===== src/rtl/seq_det_pkg.sv =====
// Shared types for the 1011 sequence detector: controller and core state
// encodings plus the pattern being searched for.
package seq_det_pkg;

    localparam logic [3:0] PATTERN = 4'b1011;

    typedef enum logic [1:0] {
        IDLE  = 2'd0,
        SHIFT = 2'd1,
        FLUSH = 2'd2,
        DONE  = 2'd3
    } ctrl_state_e;

    typedef enum logic [2:0] {
        S0 = 3'd0,
        S1 = 3'd1,
        S2 = 3'd2,
        S3 = 3'd3,
        S4 = 3'd4
    } core_state_e;

endpackage


===== src/rtl/seq_det_core.sv =====
// Overlapping Moore detector for 1011; advances only on step, out is state==S4
// one cycle after the completing step; no backpressure, clr forces S0.
module seq_det_core
    import seq_det_pkg::*;
(
    input  logic clk,
    input  logic rst,
    input  logic clr,
    input  logic step,
    input  logic in,
    output logic out
);

    core_state_e state;
    core_state_e state_nxt;

    always_comb begin
        state_nxt = state;
        if (step) begin
            case (state)
                S0:      state_nxt = in ? S1 : S0;
                S1:      state_nxt = in ? S1 : S2;
                S2:      state_nxt = in ? S3 : S0;
                S3:      state_nxt = in ? S4 : S2;
                S4:      state_nxt = in ? S1 : S2;
                default: state_nxt = S0;
            endcase
        end
    end

    always_ff @(posedge clk) begin
        if (rst || clr) begin
            state <= S0;
        end else begin
            state <= state_nxt;
        end
    end

    assign out = (state == S4);

endmodule


===== src/rtl/seq_det_ctrl.sv =====
// Word-serial 1011 counter: accept in IDLE, WORD_W shift cycles, FLUSH, DONE; done at accept+WORD_W+2.
// in_ready only in IDLE (words held off otherwise). SEQ_DET_CTRL_CARRY_EN keeps detector state across words.
module seq_det_ctrl
    import seq_det_pkg::*;
#(
    parameter int WORD_W = 8
) (
    input  logic                      clk,
    input  logic                      rst,
    input  logic [WORD_W-1:0]         in_data,
    input  logic                      in_valid,
    output logic                      in_ready,
    output logic                      hit,
    output logic [$clog2(WORD_W):0]   hit_count,
    output logic                      busy,
    output logic                      done
);

    localparam int CNT_W = $clog2(WORD_W);
    localparam int HC_W  = $clog2(WORD_W) + 1;
    localparam logic [CNT_W-1:0] LAST_BIT = CNT_W'(WORD_W - 1);

    ctrl_state_e        state;
    logic [WORD_W-1:0]  shreg;
    logic [CNT_W-1:0]   bit_cnt;
    logic [HC_W-1:0]    count;
    logic               step;
    logic               step_q;
    logic               accept;
    logic               core_clr;
    logic               core_out;
    logic               hit_raw;

    assign accept  = in_valid && (state == IDLE);
    assign step    = (state == SHIFT);
    assign hit_raw = core_out && step_q;

`ifdef SEQ_DET_CTRL_CARRY_EN
    assign core_clr = 1'b0;
`else
    assign core_clr = accept;
`endif

    seq_det_core u_core (
        .clk  (clk),
        .rst  (rst),
        .clr  (core_clr),
        .step (step),
        .in   (shreg[WORD_W-1]),
        .out  (core_out)
    );

    always_ff @(posedge clk) begin
        if (rst) begin
            state   <= IDLE;
            shreg   <= '0;
            bit_cnt <= '0;
            count   <= '0;
            step_q  <= 1'b0;
        end else begin
            step_q <= step;
            if (accept) begin
                count <= '0;
            end else if (hit_raw) begin
                count <= count + HC_W'(1);
            end
            case (state)
                IDLE: begin
                    if (accept) begin
                        shreg   <= in_data;
                        bit_cnt <= '0;
                        state   <= SHIFT;
                    end
                end
                SHIFT: begin
                    shreg   <= shreg << 1;
                    bit_cnt <= bit_cnt + CNT_W'(1);
                    if (bit_cnt == LAST_BIT) begin
                        state <= FLUSH;
                    end
                end
                FLUSH:   state <= DONE;
                DONE:    state <= IDLE;
                default: state <= IDLE;
            endcase
        end
    end

    // Outputs are forced to their idle values while rst is held, not just after it.
    assign in_ready  = (state == IDLE) || rst;
    assign hit       = hit_raw && !rst;
    assign busy      = ((state == SHIFT) || (state == FLUSH)) && !rst;
    assign done      = (state == DONE) && !rst;
    assign hit_count = rst ? '0 : count;

endmodule


===== config.mk =====
export PLATFORM = asap7
export DESIGN_NAME = seq_det_ctrl
export DESIGN_NICKNAME = d
export VERILOG_FILES = /design/src/rtl/seq_det_pkg.sv /design/src/rtl/seq_det_core.sv /design/src/rtl/seq_det_ctrl.sv
export SDC_FILE = /design/constraint.sdc
export NUM_CORES = 1
export LEC_CHECK = 0
export BUFFER_PORTS_ARGS = -buffer_cell BUFx3_ASAP7_75t_R
export CORE_MARGIN = 1.5
export CORE_UTILIZATION = 50
export CORNER = TC
export DETAILED_ROUTE_END_ITERATION = 6
export PLACE_DENSITY = 0.73
export SLEW_MARGIN = 20
export SYNTH_ARGS = -nofsm -noshare
export SYNTH_HDL_FRONTEND = slang
export SYNTH_SLANG_ARGS = --single-unit

===== constraint.sdc =====
# times in ps, capacitances in fF
create_clock -name clk -period 275 [get_ports clk]
set_input_delay 41.25 -clock clk [delete_from_list [all_inputs] [get_ports clk]]
set_output_delay 41.25 -clock clk [all_outputs]
set_load 10 [all_outputs]

===== asap7_excerpts/config.mk =====
# Some lines of asap7/config.mk
# The design's config.mk overrides what is set with ?=.
export DONT_USE_CELLS          = *x1p*_ASAP7* *xp*_ASAP7*
export DONT_USE_CELLS          += SDF* ICG*
export IO_PLACER_H             ?= M4
export IO_PLACER_V             ?= M5
export PLACE_DENSITY ?= 0.60
export MIN_ROUTING_LAYER       ?= M2
export MIN_CLK_ROUTING_LAYER   ?= M4
export MAX_ROUTING_LAYER       ?= M7

===== asap7_excerpts/tech.lef =====
# Some lines of asap7/lef/asap7_tech_1x_201209.lef
LAYER M1
  TYPE ROUTING ;
  DIRECTION VERTICAL ;
  PITCH 0.036 ;
  WIDTH 0.018 ;
END M1
LAYER M2
  TYPE ROUTING ;
  DIRECTION HORIZONTAL ;
  WIDTH 0.018 ;
  PITCH 0.045 0.036 ;
END M2
LAYER M3
  TYPE ROUTING ;
  DIRECTION VERTICAL ;
  PITCH 0.036 ;
  WIDTH 0.018 ;
END M3
LAYER M4
  TYPE ROUTING ;
  DIRECTION HORIZONTAL ;
  PITCH 0.048 ;
  WIDTH 0.024 ;
END M4
LAYER M5
  TYPE ROUTING ;
  DIRECTION VERTICAL ;
  PITCH 0.048 ;
  WIDTH 0.024 ;
END M5
LAYER M6
  TYPE ROUTING ;
  DIRECTION HORIZONTAL ;
  PITCH 0.064 ;
  WIDTH 0.032 ;
END M6
LAYER M7
  TYPE ROUTING ;
  DIRECTION VERTICAL ;
  PITCH 0.064 ;
  WIDTH 0.032 ;
  TYPE ROUTING ;
  DIRECTION VERTICAL ;
END M7
# Some lines of asap7/lef/asap7sc7p5t_28_R_1x_220121a.lef
SITE asap7sc7p5t
  CLASS CORE ;
  SIZE 0.054 BY 0.270 ;
END asap7sc7p5t

===== asap7_excerpts/setRC.tcl =====
# Some lines of asap7/setRC.tcl
# kohm/um and fF/um, for estimates until the routed wires are extracted.
set_layer_rc -layer M2 -resistance 4.62311E-02 -capacitance 1.84542E-01
set_layer_rc -layer M3 -resistance 3.63251E-02 -capacitance 1.53955E-01
set_layer_rc -layer M4 -resistance 2.03083E-02 -capacitance 1.89434E-01
set_layer_rc -layer M5 -resistance 1.93005E-02 -capacitance 1.71593E-01
set_layer_rc -layer M6 -resistance 1.18619E-02 -capacitance 1.76146E-01
set_layer_rc -layer M7 -resistance 1.25311E-02 -capacitance 1.47030E-01
set_wire_rc -signal -resistance 3.23151E-02 -capacitance 1.73323E-01
set_wire_rc -clock -resistance 5.13971E-02 -capacitance 1.44549E-01

===== asap7_excerpts/cells.lib =====
/* Parts of the Liberty data used for synthesis and timing (excerpt, values as in the source).
   Cells: for some kinds of gate, the type with the most total area after synthesis (run 1). Some
   cells of the worst setup path after layout (run 1) are included. Some of that path's arcs have
   their delay table, with only the index points near the path's slews and loads. Further tables are
   examples, with their first few index points only. Units and nominal conditions, the same in each
   file, are given once. Everything else is left out. */
/* asap7/lib/NLDM/asap7sc7p5t_AO_RVT_TT_nldm_211120.lib.gz */
library (asap7sc7p5t_AO_RVT_TT_nldm_211120) {
  delay_model : table_lookup;
  capacitive_load_unit (1,ff);
  leakage_power_unit : "1pW";
  time_unit : "1ps";
  voltage_unit : "1V";
  nom_temperature : 25;
  nom_voltage : 0.7;
  operating_conditions (PVT_0P7V_25C) {
    process : 1;
    temperature : 25;
    voltage : 0.7;
  }
  cell (AO21x1_ASAP7_75t_R) {
    area : 0.08748;
    leakage_power () {
      value : 121.333;
    }
    pin (Y) {
      direction : output;
      function : "(A1 * A2) + (B)";
    }
    pin (A1) {
      direction : input;
      capacitance : 0.556025;
    }
    pin (A2) {
      direction : input;
      capacitance : 0.57002;
    }
    pin (B) {
      direction : input;
      capacitance : 0.570737;
    }
  }
}
/* asap7/lib/NLDM/asap7sc7p5t_INVBUF_RVT_TT_nldm_220122.lib.gz */
library (asap7sc7p5t_INVBUF_RVT_TT_nldm_211120) {
  lu_table_template (delay_template_7x7_x1) {
    variable_1 : input_net_transition;
    variable_2 : total_output_net_capacitance;
  }
  cell (BUFx3_ASAP7_75t_R) {
    area : 0.08748;
    pin (Y) {
      direction : output;
      function : "A";
      timing () {
        related_pin : "A";
        timing_sense : positive_unate;
        timing_type : combinational;
        cell_rise (delay_template_7x7_x1) {
          index_1 ("10, 20");
          index_2 ("5.76, 11.52");
          values ( \
            "23.7218, 31.6066", \
            "26.961, 34.7612" \
          );
        }
      }
    }
    pin (A) {
      direction : input;
      capacitance : 0.62959;
    }
  }
}
/* asap7/lib/NLDM/asap7sc7p5t_OA_RVT_TT_nldm_211120.lib.gz */
library (asap7sc7p5t_OA_RVT_TT_nldm_211120) {
  cell (OA211x2_ASAP7_75t_R) {
    area : 0.11664;
    leakage_power () {
      value : 158.446;
    }
    pin (Y) {
      direction : output;
      function : "(A1 * B * C) + (A2 * B * C)";
    }
    pin (A1) {
      direction : input;
      capacitance : 0.488092;
    }
    pin (A2) {
      direction : input;
      capacitance : 0.516908;
    }
    pin (B) {
      direction : input;
      capacitance : 0.393812;
    }
    pin (C) {
      direction : input;
      capacitance : 0.404454;
    }
  }
}
/* asap7/lib/NLDM/asap7sc7p5t_SEQ_RVT_TT_nldm_220123.lib */
library (asap7sc7p5t_SEQ_RVT_TT_nldm_220123) {
  power_lut_template (passive_power_template_7x1) {
    variable_1 : input_transition_time;
  }
  cell (DFFHQNx1_ASAP7_75t_R) {
    area : 0.2916;
    leakage_power () {
      value : 229.737;
    }
    pin (QN) {
      direction : output;
      function : "IQN";
    }
    pin (CLK) {
      direction : input;
      capacitance : 0.474736;
      internal_power () {
        when : "(!D * !QN)";
        fall_power (passive_power_template_7x1) {
          index_1 ("5, 10, 20");
          values ( \
            "0.573837, 0.570405, 0.564506" \
          );
        }
      }
    }
    pin (D) {
      direction : input;
      capacitance : 0.558822;
    }
    ff (IQN,IQNN) {
      clocked_on : "CLK";
      next_state : "!D";
    }
  }
}
/* asap7/lib/NLDM/asap7sc7p5t_SIMPLE_RVT_TT_nldm_211120.lib.gz */
library (asap7sc7p5t_SIMPLE_RVT_TT_nldm_211120) {
  lu_table_template (delay_template_7x7_x1) {
    variable_1 : input_net_transition;
    variable_2 : total_output_net_capacitance;
  }
  cell (AND3x1_ASAP7_75t_R) {
    area : 0.08748;
    leakage_power () {
      value : 100.76;
    }
    pin (Y) {
      direction : output;
      function : "(A * B * C)";
    }
    pin (A) {
      direction : input;
      capacitance : 0.589755;
    }
    pin (B) {
      direction : input;
      capacitance : 0.553015;
    }
    pin (C) {
      direction : input;
      capacitance : 0.55229;
    }
  }
  cell (NAND2x1_ASAP7_75t_R) {
    area : 0.08748;
    pin (Y) {
      direction : output;
      function : "(!A) + (!B)";
      timing () {
        related_pin : "B";
        timing_sense : negative_unate;
        timing_type : combinational;
        cell_fall (delay_template_7x7_x1) {
          index_1 ("40, 80, 160");
          index_2 ("0.72, 1.44, 2.88, 5.76");
          values ( \
            "12.9037, 16.8992, 23.1671, 32.7547", \
            "15.9811, 21.3879, 30.0204, 43.0511", \
            "19.2702, 26.6206, 38.4652, 56.308" \
          );
        }
      }
    }
    pin (A) {
      direction : input;
      capacitance : 0.990183;
    }
    pin (B) {
      direction : input;
      capacitance : 0.990331;
    }
  }
  cell (NOR2x1_ASAP7_75t_R) {
    area : 0.08748;
    pin (Y) {
      direction : output;
      function : "(!A * !B)";
      timing () {
        related_pin : "B";
        timing_sense : negative_unate;
        timing_type : combinational;
        cell_rise (delay_template_7x7_x1) {
          index_1 ("20, 40, 80");
          index_2 ("0.72, 1.44");
          values ( \
            "12.2779, 15.8252", \
            "15.6756, 20.4139", \
            "19.9003, 26.358" \
          );
        }
      }
    }
    pin (A) {
      direction : input;
      capacitance : 1.00136;
    }
    pin (B) {
      direction : input;
      capacitance : 1.01718;
    }
  }
  cell (OR3x1_ASAP7_75t_R) {
    area : 0.08748;
    pin (Y) {
      direction : output;
      function : "(A) + (B) + (C)";
      timing () {
        related_pin : "C";
        timing_sense : positive_unate;
        timing_type : combinational;
        cell_fall (delay_template_7x7_x1) {
          index_1 ("20, 40");
          index_2 ("1.44, 2.88");
          values ( \
            "34.7543, 40.6799", \
            "38.4776, 44.4442" \
          );
        }
      }
    }
    pin (A) {
      direction : input;
      capacitance : 0.591509;
    }
    pin (B) {
      direction : input;
      capacitance : 0.553062;
    }
    pin (C) {
      direction : input;
      capacitance : 0.553348;
    }
  }
}

==> Use of the excerpt's cells after synthesis (run 1) <==
{ "synth_cell_usage": {"columns": ["lib_cell", "n", "area_um2"], "rows": [
  ["DFFHQNx1", 21, 6.124],
  ["OA211x2", 11, 1.283],
  ["AND3x1", 13, 1.137],
  ["AO21x1", 11, 0.962],
  ["NAND2x1", 10, 0.875],
  ["NOR2x1", 8, 0.700],
  ["OR3x1", 3, 0.262],
  ["types not in the excerpt (15)", 59, 4.943],
  ["all cells", 136, 16.286]
]} }

==> Cell delays on the worst setup path of the routed design (run 1) <==
Extracted parasitics: loads include the wires, and delays are computed at the effective capacitance, not at the whole load.
{ "layout_path_start": {"kind": "reg2out", "launch_clk_at_ps": 46.7} }
{ "layout_path_arcs": {"columns": ["lib_cell", "pins", "edge_in_out", "input_wire_delay_ps", "in_slew_ps", "load_fF", "arc_delay_ps"], "rows": [
  ["DFFHQNx1", "CLK to QN", "rise to rise", 0.0, 35.5, 3.87, 73.2],
  ["NAND2x1", "B to Y", "rise to fall", 0.5, 46.7, 1.97, 20.1],
  ["OR3x1", "C to Y", "fall to fall", 0.1, 24.4, 2.17, 38.5],
  ["NOR2x1", "B to Y", "fall to rise", 0.2, 23.0, 0.64, 12.4],
  ["BUFx3", "A to Y", "rise to rise", 0.0, 14.1, 10.18, 30.5]
]} }
{ "layout_capture": {"t_arrival_ps": 223.3, "t_required_ps": 233.8, "slack_ps": 10.5} }

==> results.ini, run 1 <==
[drt]
post_drt_wl_per_cell_um=1.42
drt-total-wl_um=283
drt_iter0_markers=16
viasPerCell=6.05
dr.pass1.iters=3
vias=1203
drc=0
drtAntennaViolNets=0

[layout]
final_core_util=0.640
drive_above_1_share=0.384
fin_cells=199
final_net_count=171
antennaDiodeCount=0
final_area_um2=19.6
syn_to_final_growth_pct=20.2

[setup_path]
ff2ff_setup_slack_ps=49
crit_end=hit
crit_path_max_incr_delay_ps=73
start_kind=flop
worstPathRequired_ps=234
r2r-end=u_core.state[2]
critPathArrivalTime_ps=223
worstSetupStartpoint=u_core.state[1]
cp_max_fo=5
critical_path_depth=4
reg2reg_depth=5
r2r-start=state[0]
critPathTopFamily=flip-flops
crit_type=flop to primary output
cp_cell_sequence=NAND2x1 > OR3x1 > NOR2x1 > BUFx3
cp-end-kind=primary output
slowest_stage=DFFHQNx1
crit_buf_inv=1

[synth]
ys_async_sr_fraction=0
syn_inst=136
yosysTopAreaCell=DFFHQNx1
synth.most_common_cell=DFFHQNx1
syn_nets=147
synth_xor_area_frac=0.0197
synth_warnings=1
ys_seq_area_frac=0.376
synth_flop_cell=DFFHQNx1
ys_ff_latch=21
synth_top_area_frac=0.376
synth_comb_area_leader=simple AND/OR/NAND/NOR gates
syn_area_um2=16.3
synthAdderAreaFrac=0
yosysUniqueCellTypes=22
synth-simple-area-share=0.260
synthTopCellsByArea=DFFHQNx1 (38%), OA211x2 (7.9%), AND3x1 (7.0%)
syn_area_per_cell_um2=0.120
synth_compound_area_frac=0.252
netlist_top_cells_count=DFFHQNx1 (21), INVx1 (19), AND3x1 (13), AO21x1 (11), OA211x2 (11)

[power_and_ir_drop]
p_per_area_mw_per_mm2=10200
p_leak_nw=17.9
comb_power_share=0.269
switching_share=0.300
fin_total_pwr_mw=0.200
ir_worst_vdd_mv=5.26
p_int_mw=0.140
p_seq_frac=0.523
clkPwrFrac=0.208
p_sw_mw=0.0600

[cts]
clockBufferDepth=2
clkLatencyLatePin_ps=47
cts.clk_slew.worst_paths_ps=35
clock-sinks=21
cts_tree=done
cts_root_buf=BUFx2
h-tree-depth=1
cts_buffers=3

[die]
die_w_um=8.71
fp-row-count=20
core_um2=30.6
ios=19
start_util=0.532
fp.dieH_um=8.71
die_area_um2=75.8

[placed_design]
numPortBuffers=18
placed_cells=190
routabilityCongestion=0.460
place_area_um2=18.8
hpwlAfterDp_um=201
pre_cts_ws_ps=37.8

[grt]
grtUsagem2=0.0960
overflow=0
grt_max_degree=24
gr-usage-m4=0.0176
m3_usage=0.0939
track_usage=0.0461
grt_pass1_vias=1125
grt.busiest_layer=M2
grt_pass1_wl_um=479

[timing]
drv_slew=0
setup_ws_ps=10.5
tightest_slew_ps=81.9
max-slew-margin-rel=0.744
skew_ps=4.11
rsz0062_at_grt=false
max_freq_mhz=3780
period_needed_ps=265
min_period_over_period=0.962
setup_violations=0
setup_tns_ps=0
hold_violations=0
whs_ps=10.3

[min_path]
holdCritPathClass=input pin to flop

[run_status]
status=complete, no violations

[run]
maxCapViolations=0

-- kinds of logic after synthesis --
group / Yosys count
AO/OA/AOI/OAI: 39
XOR/XNOR: 2
AND/OR/NAND/NOR: 47
flip-flops: 21
buffers and inverters: 27
-- timing repair --
action	in CTS	in global routing
resized for setup	2	3
setup buffers	1	4
hold buffers	0	0
setup endpoints to repair	1	2
pin swaps	0	0
-- metal layers --
metal | share of wire | wire length (um)
M2 | 0.38 | 108
M3 | 0.50 | 142
M6 | 0 | 0
M4 | 0.081 | 23
M7 | 0 | 0
M5 | 0.035 | 10
-- power by group through the flow --
| stage | sequential (mW) | combinational, mW | clock (mW) |
|---|---|---|---|
| CTS | 0.105 | 0.0509 | 0.0427 |
| global placement | 0.109 | 0.0491 | 0 |
| detailed placement | 0.109 | 0.0494 | 0 |
| global route | 0.105 | 0.0564 | 0.0451 |
| floorplan | 0.109 | 0.0417 | 0 |
| finish | 0.105 | 0.0538 | 0.0416 |
-- registers in the layout (all words and copies together), names as in the netlist --
name and flops:
state 2, step_q 1, bit_cnt 3, u_core.state 3, shreg 8, count 4
-- layout by cell type, fill, tap and decap left out --
cell type	instances
INVx1	19
BUFx6f	2
AO21x1	11
OR2x2	1
AND4x1	2
DFFHQNx1	20
NAND2x1	10
BUFx3	24
AND2x2	6
INVx5	1
OR4x1	2
OR5x1	2
AOI21x1	3
OAI21x1	3
BUFx2	4
AND3x1	13
AO32x1	1
DFFHQNx2	1
AO22x1	1
XOR2x2	2
NOR2x1	8
OA21x2	9
OR3x1	3
OA211x2	11
-- final cells by class --
type | instances | area, um2
fillers | 180 | 11.0
multi-input cells | 88 | 8.66
inverters | 20 | 0.933
flip-flops and latches | 21 | 6.14
well taps | 40 | 1.17
repair buffers | 26 | 2.39
clock buffers | 4 | 0.292
-- worst min path at each step --
stage | from | to | slack (ps) | cells after the start
3_3_place_gp | rst | bit_cnt[2] | 66 | 2
2_1_floorplan | in_valid | state[0] | 61 | 1
3_5_place_dp | rst | bit_cnt[2] | 66 | 2
5_1_grt | rst | bit_cnt[2] | 9 | 2
4_1_cts | rst | bit_cnt[2] | 10 | 2
6_report | rst | bit_cnt[2] | 10 | 2
Power figures use the tool's default switching activity.
==> run 2, diff against run 1 <==
--- a/config.mk
+++ b/config.mk
@@ -5,6 +5,7 @@
 export SDC_FILE = /design/constraint.sdc
 export NUM_CORES = 1
 export LEC_CHECK = 0
+export ABC_AREA = 1
 export BUFFER_PORTS_ARGS = -buffer_cell BUFx3_ASAP7_75t_R
 export CORE_MARGIN = 1.5
 export CORE_UTILIZATION = 50
==> results.ini, run 2 <==
[drt]
wl_m3_um=131
wl_m4_um=19
viasPerCell=5.75
drtAntennaViolNets=0
drc=0
post_drt_wl_per_cell_um=1.40
vias=1122
drt-total-wl_um=273
dr.pass1.iters=2
drt-m2-wl_um=109
drt_iter0_markers=6

[layout]
drive_above_1_share=0.353
regMostFlops=shreg
final_core_util=0.608
final_common_cell=BUFx3
fin_cells=195
final_net_count=165
final_cell_mix=BUFx3 (25), DFFHQNx1 (21), AOI21x1 (18)
top_regs=shreg (8), count (4)
largest_reg_flops=8
multi_input_area_um2=9.55
regArea_um2=6.12
syn_to_final_growth_pct=18.3
antennaDiodeCount=0
fill_cells=179

[synth]
synth_xor_area_frac=0.00952
syn_nets=141
synth.most_common_cell=DFFHQNx1
synth_compound_area_frac=0.309
synth_flop_cell=DFFHQNx1
synth_comb_area_leader=compound AO/OA/AOI/OAI gates
netlist_top_cells_count=DFFHQNx1 (21), AOI21x1 (18), NAND2x1 (18), NOR2x1 (15), OA21x2 (11)
syn_area_um2=16.9
synth_top_area_frac=0.363
ys_async_sr_fraction=0
ys_seq_area_frac=0.363
yosysTopAreaCell=DFFHQNx1
syn_area_per_cell_um2=0.130
synthTopCellsByArea=DFFHQNx1 (36%), AOI21x1 (12%), NAND2x1 (9.3%)
synthAdderAreaFrac=0
syn_inst=130
ys_ff_latch=21
yosysUniqueCellTypes=22
synth_warnings=1
synth-simple-area-share=0.245

[setup_path]
cpMostUsedCell=AND2x2
critPathTopFamily=simple AND/OR/NAND/NOR gates
cp-end-kind=primary output
worstSetupStartpoint=state[0]
critPathArrivalTime_ps=223
crit_type=flop to primary output
r2r-end=shreg[0]
worstPathRequired_ps=234
crit_path_max_incr_delay_ps=71
slowest_stage=DFFHQNx1
cp_max_fo=3
cp_cell_sequence=AND2x2 > NOR2x1 > AND2x2 > BUFx3
reg2reg_depth=5
r2r-start=state[0]
ff2ff_setup_slack_ps=58
crit_buf_inv=1
start_kind=flop

[cts]
cts_root_buf=BUFx2
h-tree-depth=1
cts.clk_slew.worst_paths_ps=36
cts_tree=done
clkLatencyLatePin_ps=47
clock-sinks=21
clockBufferDepth=2
cts_buffers=3
cts_hold_buf=0

[die]
core_um2=32.8
die_w_um=8.81
fp-row-count=21
start_util=0.514
ios=19
die_area_um2=77.5
fp.dieH_um=8.81

[timing]
drv_slew=0
rsz0062_at_grt=false
setup_tns_ps=0
tightest_slew_ps=98.7
setup_violations=0
period_needed_ps=265
min_period_over_period=0.963
max-slew-margin-rel=0.692
max_freq_mhz=3780
skew_ps=4.21
hold_violations=0

[power_and_ir_drop]
p_per_area_mw_per_mm2=10600
ir_worst_vdd_mv=7.14
p_leak_nw=16.9
fin_total_pwr_mw=0.211

[grt]
overflow=0
grt_max_degree=18
track_usage=0.0457
grt_pass1_wl_um=466
grt_pass1_vias=1100

[placed_design]
numPortBuffers=18
hpwlAfterDp_um=211
placed_cells=187
routabilityCongestion=0.477

[min_path]
min_path_cells=2
hold_path_startpoint=rst
holdCritPathClass=input pin to flop
min_to=step_q

[run]
maxCapViolations=0

[run_status]
status=complete, no violations

==> run 2: cell families (layout without fill, tap and decap cells) <==
family,count (synthesis),in the layout
flip-flops,21,21
XOR/XNOR,1,1
AO/OA/AOI/OAI,47,47
AND/OR/NAND/NOR,44,44
buffers and inverters,17,40
==> run 2: metrics by stage <==
stage	hold WS (ps)	setup WS, ps	instance area, um2
floorplan	64.0	62.8	16.9
global placement	65.9	62.1	19.2
detailed placement	66.2	60.6	19.2
CTS	20.6	0.965	19.5
global route	21.8	2.09	19.9
finish	20.5	10.3	19.9
==> run 2: worst max-delay path by stage <==
stage	to	slack, ps	cells after the start
6_report	busy	10	4
3_5_place_dp	hit	61	4
2_1_floorplan	hit	63	3
5_1_grt	busy	2	4
4_1_cts	hit	1	4
3_3_place_gp	hit	62	4
==> run 2: what timing repair did <==
item / 4_1_cts / 5_1_grt
endpoints found under the setup margin: 0 / 2
setup buffers: 0 / 4
hold endpoints to repair: 0 / 0
resized for setup: 0 / 1
==> run 2: layer usage <==
metal	up-vias	share of wire	global-route usage
M5	0	0.044	0.0186
M4	15	0.070	0.0202
M2	594	0.40	0.0941
M3	42	0.48	0.0901
M6	0	0	0
M1	471	-	-
M7	-	0	0
==> run 2: layout make-up <==
cell class                      instances  share of cell area
Timing Repair Buffer                   25               0.110
Sequential cell                        21               0.307
Clock buffer                            4              0.0146
Inverter                               11              0.0278
Tap cell                               42              0.0614
Multi-Input combinational cell         92               0.479
==> run 2: where the power goes <==
group	total (mW)	switching, mW	internal [mW]
Clock	0.0422	0.0273	0.0149
Combinational	0.0601	0.0351	0.0251
Sequential	0.108	0.00708	0.101
